==> src/rtl/change_dispenser.sv <==
// Greedy coin-change issuer: takes a change amount and hands out 25/10/5 coin
// codes one per valid/ready handshake, then pulses done with count and residue.
module change_dispenser #(
   parameter int AMT_W = 8,
   parameter int CNT_W = 8
) (
   input  logic             clk_i,
   input  logic             rst_ni,
   input  logic             start_i,
   input  logic [AMT_W-1:0] amount_i,
   output logic             coin_valid_o,
   output logic [1:0]       coin_sel_o,
   input  logic             coin_ready_i,
   output logic             busy_o,
   output logic             done_o,
   output logic [CNT_W-1:0] coin_cnt_o,
   output logic [AMT_W-1:0] remain_o,
   output logic [1:0]       state_dbg_o
);

   // Handshake: a coin transfers on a rising clk_i edge where coin_valid_o and
   // coin_ready_i are both high; valid and sel hold steady until that edge.

   typedef enum logic [1:0] {
      IDLE = 2'd0,
      DISP = 2'd1,
      DONE = 2'd2
   } state_e;

   localparam logic [AMT_W-1:0] VAL_5  = AMT_W'(5);
   localparam logic [AMT_W-1:0] VAL_10 = AMT_W'(10);
   localparam logic [AMT_W-1:0] VAL_25 = AMT_W'(25);
   localparam logic [CNT_W-1:0] CNT_MAX = {CNT_W{1'b1}};

   state_e           state_q, state_d;
   logic [AMT_W-1:0] remain_q, remain_d;
   logic [CNT_W-1:0] cnt_q, cnt_d;

   logic [1:0]       sel;
   logic [AMT_W-1:0] sel_val;
   logic             offer;

   // Selection depends only on registered remain, so the offer cannot change
   // until the coin is accepted.
   always_comb begin
      sel     = 2'b00;
      sel_val = '0;
      if (remain_q >= VAL_25) begin
         sel     = 2'b11;
         sel_val = VAL_25;
      end else if (remain_q >= VAL_10) begin
         sel     = 2'b10;
         sel_val = VAL_10;
      end else if (remain_q >= VAL_5) begin
         sel     = 2'b01;
         sel_val = VAL_5;
      end
   end

   assign offer = (state_q == DISP) && (sel != 2'b00);

   always_comb begin
      state_d  = state_q;
      remain_d = remain_q;
      cnt_d    = cnt_q;
      case (state_q)
         IDLE: begin
            if (start_i) begin
               remain_d = amount_i;
               cnt_d    = '0;
               state_d  = DISP;
            end
         end
         DISP: begin
            if (!offer) begin
               state_d = DONE;
            end else if (coin_ready_i) begin
               remain_d = remain_q - sel_val;
               if (cnt_q != CNT_MAX) begin
                  cnt_d = cnt_q + 1'b1;
               end
            end
         end
         DONE: begin
            state_d = IDLE;
         end
         default: begin
            state_d = IDLE;
         end
      endcase
   end

   always_ff @(posedge clk_i or negedge rst_ni) begin
      if (!rst_ni) begin
         state_q  <= IDLE;
         remain_q <= '0;
         cnt_q    <= '0;
      end else begin
         state_q  <= state_d;
         remain_q <= remain_d;
         cnt_q    <= cnt_d;
      end
   end

   assign coin_valid_o = offer;
   assign coin_sel_o   = offer ? sel : 2'b00;
   assign busy_o       = (state_q != IDLE);
   assign done_o       = (state_q == DONE);
   assign coin_cnt_o   = cnt_q;
   assign remain_o     = remain_q;
   assign state_dbg_o  = state_q;

endmodule

==> config.mk <==
export PLATFORM = ihp-sg13g2
export DESIGN_NAME = change_dispenser
export DESIGN_NICKNAME = d
export VERILOG_FILES = /design/src/rtl/change_dispenser.sv
export SDC_FILE = /design/constraint.sdc
export NUM_CORES = 1
export LEC_CHECK = 0
export BUFFER_PORTS_ARGS = -buffer_cell sg13g2_buf_4
export CAP_MARGIN = 20
export CELL_PAD_IN_SITES_DETAIL_PLACEMENT = 2
export CELL_PAD_IN_SITES_GLOBAL_PLACEMENT = 2
export CORE_MARGIN = 20
export CORE_UTILIZATION = 27
export CTS_BUF_LIST = sg13g2_buf_4 sg13g2_buf_8 sg13g2_buf_16
export DETAILED_ROUTE_END_ITERATION = 12
export PLACE_DENSITY_LB_ADDON = 0.1
export SYNTH_ARGS = -nofsm -noshare
export SYNTH_HDL_FRONTEND = slang
export SYNTH_SLANG_ARGS = --single-unit
==> constraint.sdc <==
create_clock -name clk_i -period 1.1 [get_ports clk_i]
set_input_delay 0 -clock clk_i [delete_from_list [all_inputs] [get_ports clk_i]]
set_output_delay 0 -clock clk_i [all_outputs]
set_load 0.01 [all_outputs]
==> results of run 1 <==
-- power by group through the flow --
stage	Clock, mW	Combinational, mW	Sequential, mW
5_1_grt	0.378	2.59	1.35
4_1_cts	0.349	2.19	1.31
3_3_place_gp	0	2.09	1.31
2_1_floorplan	0	0.916	1.44
6_report	0.345	2.37	1.33
3_5_place_dp	0	2.13	1.32
-- cell usage after synthesis, types with 3 or more instances --
cell type,instances
and2_1,3
a22oi_1,7
nor4_1,4
nor3_1,4
nand4_1,3
nor2_1,16
xnor2_1,3
a221oi_1,3
nand2_1,14
nand2b_1,4
inv_1,12
dfrbpq_1,18
nand3_1,6
a21oi_1,14
o21ai_1,18
nor2b_1,5
buf_1,5
-- cell type report --
class	instances	area (um^2)	area share
clock buffer	5	72.6	0.0219
clock inverter	2	10.9	0.00328
multi-input combinational	119	1260	0.379
inverter	12	67.1	0.0202
sequential	18	889	0.268
timing repair buffer	88	1020	0.308
-- worst min path at each step --
stage,from,endpoint,slack [ns],depth (start not counted)
finish,amount_i[4],remain_o[4],0.02,3
global route,amount_i[4],remain_o[4],0.02,3
CTS,amount_i[4],remain_o[4],0.02,3
detailed placement,amount_i[0],remain_o[0],0.18,3
global placement,amount_i[0],remain_o[0],0.18,3
floorplan,rst_ni,coin_cnt_o[0],0.1,0
-- repair_timing --
item | CTS | global route
hold endpoints to repair | 6 | 0
pin swaps | 5 | 16
setup endpoints to repair | 4 | 17
cloned | 0 | 0
setup buffers | 0 | 7
hold buffers | 4 | 0
gates resized for setup | 10 | 31
-- per-layer routing --
layer	share of wire	vias to the layer above
Metal1	-	744
Metal2	0.60	674
Metal3	0.39	2
Metal4	0.00057	0
Metal5	0	-
-- state kept, by name, indices dropped and copies added, names as in the netlist --
name,cells
state_dbg_o,2
coin_cnt_o,8
remain_o,8
-- kinds of logic after synthesis --
logic type | count (synthesis) | share of synthesized area
xor+xnor | 3 | 0.0201
buf+inv | 19 | 0.0579
flops | 18 | 0.408
simple gates | 71 | 0.304
compound gates | 44 | 0.202
mux | 1 | 0.00839
-- worst register-to-register path, delay by kind of cell (launching register included) --
family,cells,stage delay [ns]
AO/OA/AOI/OAI,4,0.42
buffers and inverters,2,0.23
flip-flops,1,0.19
AND/OR/NAND/NOR,1,0.12
-- per-stage QoR --
stage	std cells	TNS [ns]	power, mW	hold slack (ns)
after global routing	244	-0.696	4.32	0.0248
after floorplan	156	0	2.36	0.0970
final	244	0	4.05	0.0236
after global placement	226	-0.00227	3.40	0.184
after detailed placement	226	-0.0369	3.46	0.183
after CTS	237	-0.0134	3.86	0.0166
-- cell usage in the layout, fill, tap and decap left out, types with 2 or more instances in the layout --
| cell | n |
|---|---|
| a21oi_1 | 10 |
| a21oi_2 | 5 |
| a221oi_1 | 3 |
| a22oi_1 | 7 |
| and2_1 | 2 |
| buf_1 | 28 |
| buf_2 | 16 |
| buf_4 | 42 |
| buf_8 | 3 |
| dfrbpq_1 | 14 |
| dfrbpq_2 | 4 |
| dlygate4sd3_1 | 4 |
| inv_1 | 13 |
| nand2_1 | 12 |
| nand2_2 | 2 |
| nand2b_1 | 3 |
| nand3_1 | 6 |
| nand3b_1 | 2 |
| nand4_1 | 3 |
| nor2_1 | 12 |
| nor2_2 | 5 |
| nor2b_1 | 5 |
| nor3_1 | 2 |
| nor3_2 | 2 |
| nor4_2 | 5 |
| o21ai_1 | 18 |
| or2_1 | 2 |
| xnor2_1 | 3 |
==> reports/results.ini, run 1 <==
[clock_network]
cts_buffers = 5
clkTransAtPathRegs_ns = 0.04
htreeDepth = 2
max-clock-path-buffers = 2
cts_root_buffer = buf_4
clock_latency_ns = 0.19
clkSinkCount = 18
cts_tree = done

[sta]
hold_violations = 0
fin_crit_ns = 1.09
finalSetupViolCount = 0
rsz0062_at_grt = true
final_max_slew_viol_count = 0
min_period_over_period = 0.989
drv_fanout = 0
timing.final.ws_setup_ns = 0.0116
tightest_slew_ns = 0.286
clock_skew_ns = 0.00320
max_freq_mhz = 919
slew_headroom = 0.886

[routing]
dr_wl_metal3_um = 2770
route.metal4.wl_um = 4
viasPerCell = 5.82
ant_nets = 0
wl_per_cell_um = 28.8
vias = 1420
dr.first_iter.drc_count = 65
routed_wirelength_um = 7030
drcViolationCount = 0
wl_metal2_um = 4250
first_pass_iters = 4

[synth]
avgSynthCellArea_um2 = 13.9
syn_area_um2 = 2160
ys_seq_elements = 18
seq_area_frac_synth = 0.408
ys_top_cells_by_area = dfrbpq_1 41%, o21ai_1 7.6%, a21oi_1 5.9%
synth_top_area_share = 0.408
synth_ff_type = dfrbpq_1
yosys.area.top_type = dfrbpq_1
yosys_warnings = 1
syn_inst = 156
syn_nets = 168
synth.distinct_cells = 30

[die]
nWellTaps = 0
core_area_um2 = 7420
dieArea_um2 = 16800
fp.dieW_um = 130
dieHeight_um = 130
io_pins = 35
rows = 22
start_util = 0.291

[worst_setup_path]
cp_max_fo = 3
path_cells = o21ai_1 > buf_1 > nand3_1 > a21oi_2 > buf_2 > o21ai_1 > o21ai_1
critical-path-top-delay-family = compound AO/OA/AOI/OAI gates
r2r_start = remain_o[0]
max_stage_delay_ns = 0.19
crit_required_ns = 1.16
critPathMostFrequentCell = o21ai_1
start_kind = register
endpoint_kind = register
critPathSlowestCell = dfrbpq_2
cp-endpoint = coin_cnt_o[6]
worstPathArrival_ns = 1.15
reg2reg_depth = 7
worstSetupPathType = reg -> reg
r2r_setup_slack_ns = 0.01
crit_cells = 7
r2r_end = coin_cnt_o[6]
startpoint = remain_o[0]
critPathBufInv = 2

[place]
placed_area_um2 = 2940
dp_hpwl_um = 5700
gp_congestion = 0.485
io_buffer_count = 34
pre_cts_ws_ns = -0.0190

[global_routing]
metal3_usage = 0.0823
antenna_found_initial = 0
grt_remaining_overflow = 0
grt_pass1_wl_um = 10400
grt_usage = 0.0583
gr-usage-metal2 = 0.161
grt_start_max_net_pins = 9
grt_pass1_vias = 1513
gr-usage-metal4 = 0
grt_busiest_layer = Metal2

[power_and_ir_drop]
power.internal_mw = 2.52
sw_frac_of_total = 0.377
powerDensity_nw_per_um2 = 1220
max-vdd-ir-drop_mv = 9.01
power.share.clock = 0.085
p_switching_mw = 1.53
leakage_nw = 273
combinationalPowerShare = 0.585
p_seq_frac = 0.330

[finish]
stdcell_area_um2 = 3320
area_delta_synth_final_pct = 53.4
fillerInstances = 513
nets = 256
layout-drive-gt1-share = 0.369
antenna_cells = 0
post-route-util = 0.447

[flow_run]
maxCapViolations = 0

[outcome]
status = finished clean

[worst_hold_path]
hp-class = in -> reg

Note: power is estimated with default switching activity, not from simulation.
==> run 2: changes to the inputs <==
ABC_AREA = 1   (was unset)
==> reports/results.ini, run 2 <==
[finish]
post-route-util = 0.502
nets = 302
layout-drive-gt1-share = 0.423
multi_input_area_um2 = 1140
fillerInstances = 503
stdcell_area_um2 = 3610
antenna_cells = 0
seq_area_um2 = 889
area_delta_synth_final_pct = 77.8
final_common_cell = buf_1
layout_common_cells = 73 x buf_1, 40 x buf_4, 30 x nand2_2

[global_routing]
grt_usage = 0.0745
grt_remaining_overflow = 0
grt_pass1_vias = 1769
grt_start_max_net_pins = 9
grt_pass1_wl_um = 13000
antenna_found_initial = 0

[worst_setup_path]
crit_required_ns = 1.18
worstPathArrival_ns = 1.75
path_cells = nor2_2 > nand3_1 > buf_4 > nor2b_2 > nand2_2 > buf_1 > nand3b_1 > nand2_1 > inv_2 > nand2_2 > nand2_2 > nand2_2 > nand2_2 > nand2_2 > buf_2 > nand2_2 > nand2_2 > a21oi_2 > nand2b_1
worstSetupPathType = reg -> reg
critPathSlowestCell = dfrbpq_2
start_kind = register
endpoint_kind = register
max_stage_delay_ns = 0.20
r2r_setup_slack_ns = -0.57
cp_max_fo = 4
critPathMostFrequentCell = nand2_2

[sta]
final_max_slew_viol_count = 0
timing.final.ws_setup_ns = -0.566
clock_skew_ns = 0.00454
drv_fanout = 0
max_freq_mhz = 600
hold_ws_ns = 0.0242
tns_ns = -6.68
rsz0062_at_grt = true
min_period_over_period = 1.51
hold_violations = 0
finalSetupViolCount = 18
fin_crit_ns = 1.67
slew_headroom = 0.904
tightest_slew_ns = 0.241

[clock_network]
clock_latency_ns = 0.19
cts_tree = done
clkTransAtPathRegs_ns = 0.05
max-clock-path-buffers = 2
clkSinkCount = 18
cts_buffers = 5
htreeDepth = 2
cts_root_buffer = buf_4

[power_and_ir_drop]
finalPower_mw = 5.10
max-vdd-ir-drop_mv = 16.0
sw_frac_of_total = 0.405
p_seq_frac = 0.265
power.internal_mw = 3.04
leakage_nw = 242
p_switching_mw = 2.07
powerDensity_nw_per_um2 = 1410
combinationalPowerShare = 0.663
power.share.clock = 0.072

[routing]
first_pass_iters = 4
wl_per_cell_um = 29.2
ant_nets = 0
routed_wirelength_um = 8500
viasPerCell = 5.54
dr.first_iter.drc_count = 81
drcViolationCount = 0
vias = 1612

[die]
dieHeight_um = 127
io_pins = 35
dieArea_um2 = 16000
nWellTaps = 0
rows = 22
fp.dieW_um = 127
start_util = 0.282
core_area_um2 = 7190

[outcome]
failed_checks = negative setup slack
status = finished with violations

[synth]
seq_area_frac_synth = 0.435
avgSynthCellArea_um2 = 12.9
synth_most_common_cell = nand2_1
yosys_warnings = 1
synth.distinct_cells = 21
synth_ff_type = dfrbpq_1
syn_area_um2 = 2030
synth_commonest_cells = 30 x nand2_1, 26 x inv_1, 18 x dfrbpq_1
synth_top_area_share = 0.435
ys_seq_elements = 18
syn_inst = 157
syn_nets = 169
yosys.area.top_type = dfrbpq_1
ys_top_cells_by_area = dfrbpq_1 43%, nand2_1 11%, inv_1 7.0%

[place]
io_buffer_count = 34
gp_congestion = 0.495
dp_hpwl_um = 5500
placed_area_um2 = 3070

[worst_hold_path]
hp-class = in -> reg

[flow_run]
maxCapViolations = 0

## run 2: cell count changes in the layout (fill, tap and decap cells not counted), sizes merged, moves of 4 or more
cell and change:
a21oi -4, buf +42, inv +16, nand2 +29, nor2 +4, nor4 -6
o21ai -9
## run 2: metal layers
metal | track usage | routed length [um] | vias up
Metal1 | - | - | 786
Metal2 | 0.204 | 4900 | 804
Metal3 | 0.106 | 3490 | 22
Metal4 | 0 | 114 | 0
Metal5 | 0 | 0 | -
## run 2: what timing repair did
item                                   4_1_cts  5_1_grt
setup buffers                               35       14
endpoints found under the hold margin        3        0
resized for setup                           35       27
hold buffers                                 1        0
pin swaps                                   15       22
gates cloned                                 0        0
setup endpoints to repair                   18       20
## run 2: final timing paths
path	startpoint	endpoint	cells after the start
worst max-delay path	remain_o[5]	remain_o[5]	19
worst min-delay path	amount_i[5]	remain_o[5]	3
worst max register to register	remain_o[5]	remain_o[5]	19
worst min register to register	coin_cnt_o[7]	coin_cnt_o[7]	2
max in group asynchronous	rst_ni	coin_cnt_o[5]	3
min in group asynchronous	rst_ni	coin_cnt_o[2]	2
## run 2: power groups by stage
stage | sequential (mW) | combinational [mW] | clock, mW
final | 1.35 | 3.38 | 0.368
after global routing | 1.37 | 3.71 | 0.407
after CTS | 1.34 | 3.07 | 0.371
after detailed placement | 1.35 | 2.53 | 0
after global placement | 1.34 | 2.41 | 0
after floorplan | 1.43 | 1.01 | 0
## run 2: stage by stage
stage	instances	setup slack, ns
3_3_place_gp	257	-0.278
4_1_cts	293	-0.386
2_1_floorplan	157	-0.247
3_5_place_dp	257	-0.475
5_1_grt	291	-0.689
6_report	291	-0.566
## run 2: cell families after synthesis
kind of cell | Yosys count | share of synthesized area
flops | 18 | 0.435
xor+xnor | 1 | 0.00716
buf+inv | 28 | 0.0769
compound gates | 28 | 0.136
simple gates | 82 | 0.345
## run 2: cell type report
type | count | area share
repair buffers | 127 | 0.366
multi-input cells | 111 | 0.316
flip-flops and latches | 18 | 0.246
inverters | 27 | 0.0468
clock buffers | 5 | 0.0201
clock inverters | 3 | 0.00453
## run 2: critical path: cells and delay by family (launching register included)
family | cells | cell delay (ns)
and+or+nand+nor | 14 | 0.93
buffers and inverters | 4 | 0.34
DFF | 1 | 0.20
AOI/OAI and AO/OA | 1 | 0.07
==> run 3: changes to the inputs <==
RECOVER_POWER = 100   (was unset)
SETUP_SLACK_MARGIN = 0.2   (was unset)
==> reports/results.ini, run 3 (same netlist as run 2, synthesis figures left out) <==
[routing]
wl_per_cell_um = 29.8
ant_nets = 0
first_pass_iters = 4
viasPerCell = 5.49
drcViolationCount = 0
vias = 1626
routed_wirelength_um = 8810
dr.first_iter.drc_count = 80

[sta]
clock_skew_ns = 0.00768
rsz0062_at_grt = true
hold_violations = 0
finalSetupViolCount = 19
fin_crit_ns = 1.67
timing.final.ws_setup_ns = -0.571
drv_fanout = 0
tightest_slew_ns = 0.254
min_period_over_period = 1.52
max_freq_mhz = 598
final_max_slew_viol_count = 0
slew_headroom = 0.899

[finish]
final_common_cell = buf_1
fillerInstances = 484
post-route-util = 0.509
multi_input_area_um2 = 1140
nets = 307
layout_common_cells = 71 x buf_1, 30 x nand2_2, 30 x buf_4
seq_area_um2 = 889
antenna_cells = 0
area_delta_synth_final_pct = 80.1
stdcell_area_um2 = 3650
layout-drive-gt1-share = 0.405

[outcome]
status = finished with violations
failed_checks = negative setup slack

[place]
io_buffer_count = 34
dp_hpwl_um = 5610
pre_cts_ws_ns = -0.415
placed_area_um2 = 3070
gp_congestion = 0.495

[die]
nWellTaps = 0
dieHeight_um = 127
fp.dieW_um = 127
io_pins = 35
rows = 22
dieArea_um2 = 16000
start_util = 0.282
core_area_um2 = 7190

[global_routing]
grt_usage = 0.0708
grt_pass1_vias = 1682
grt_pass1_wl_um = 12200
antenna_found_initial = 0
grt_remaining_overflow = 0
grt_start_max_net_pins = 9

[worst_setup_path]
cp_max_fo = 4
endpoint_kind = register
startpoint = remain_o[2]
worstSetupPathType = reg -> reg
worstPathArrival_ns = 1.74
crit_required_ns = 1.17
r2r_start = remain_o[2]
start_kind = register
reg2reg_depth = 17

[flow_run]
maxCapViolations = 0

[clock_network]
cts_buffers = 5
clkTransAtPathRegs_ns = 0.04
clkSinkCount = 18
cts_root_buffer = buf_4
cts_tree = done
htreeDepth = 2
max-clock-path-buffers = 2
clock_latency_ns = 0.20

[worst_hold_path]
hp-class = in -> reg
hold_start = amount_i[5]
min_path_cells = 3

[power_and_ir_drop]
powerDensity_nw_per_um2 = 1440
max-vdd-ir-drop_mv = 20.7
leakage_nw = 241

==> run 3: stage by stage <==
step                      power, mW  hold WS, ns  TNS [ns]  cells
after CTS                      4.59       0.0196     -4.75    282
after global placement         3.75        0.194     -3.22    257
after global routing           5.58       0.0239    -10.05    296
final                          5.25       0.0278     -7.75    296
after floorplan                2.44       0.0970     -1.91    157
after detailed placement       3.88        0.195     -4.74    257
==> run 3: path summary, 6_finish.rpt <==
| kind | endpoint | slack, ns |
|---|---|---|
| max in group asynchronous | state_dbg_o[0] | 0.35 |
| min reg2reg | coin_cnt_o[7] | 0.33 |
| max | remain_o[6] | -0.57 |
| min | remain_o[5] | 0.03 |
| min in group asynchronous | coin_cnt_o[2] | 0.42 |
| max reg2reg | remain_o[6] | -0.57 |
==> run 3: critical path, stage by stage, from the launching register on <==
cell and delay [ns]:
dfrbpq_2 0.22, nor2_2 0.13, a21oi_2 0.09, nor2_2 0.14, buf_2 0.14, nand2_2 0.07
nand2_2 0.04, nand2_2 0.07, nand2_2 0.05, nand2_2 0.07, nand2_2 0.05, nand2_2 0.06
nand2_2 0.05, nand2_2 0.08, nand3_1 0.07, nand3_1 0.10, nand2_1 0.07, nand2_1 0.06
==> run 3: area by class of cell <==
type	instances	share of cell area
multi-input combinational	111	0.311
clock buffer	5	0.0199
clock inverter	3	0.00447
timing repair buffer	132	0.373
sequential	18	0.243
inverter	27	0.0477
==> run 3: per-layer routing <==
layer	GRT usage	routed length [um]	up-vias
Metal1	-	-	796
Metal2	0.199	5240	787
Metal3	0.0966	3320	43
Metal4	0.00119	254	0
Metal5	0	0	-
==> run 3: timing repair <==
action	4_1_cts	5_1_grt
setup buffers	16	14
pin swaps	7	19
hold buffers	1	0
setup endpoints to repair	20	21
resized for setup	22	47
endpoints found under the hold margin	3	0
==> run 3: where the power goes <==
part / internal, mW / switching, mW
clock: 0.176 / 0.181
combinational: 1.68 / 1.85
sequential: 1.24 / 0.121
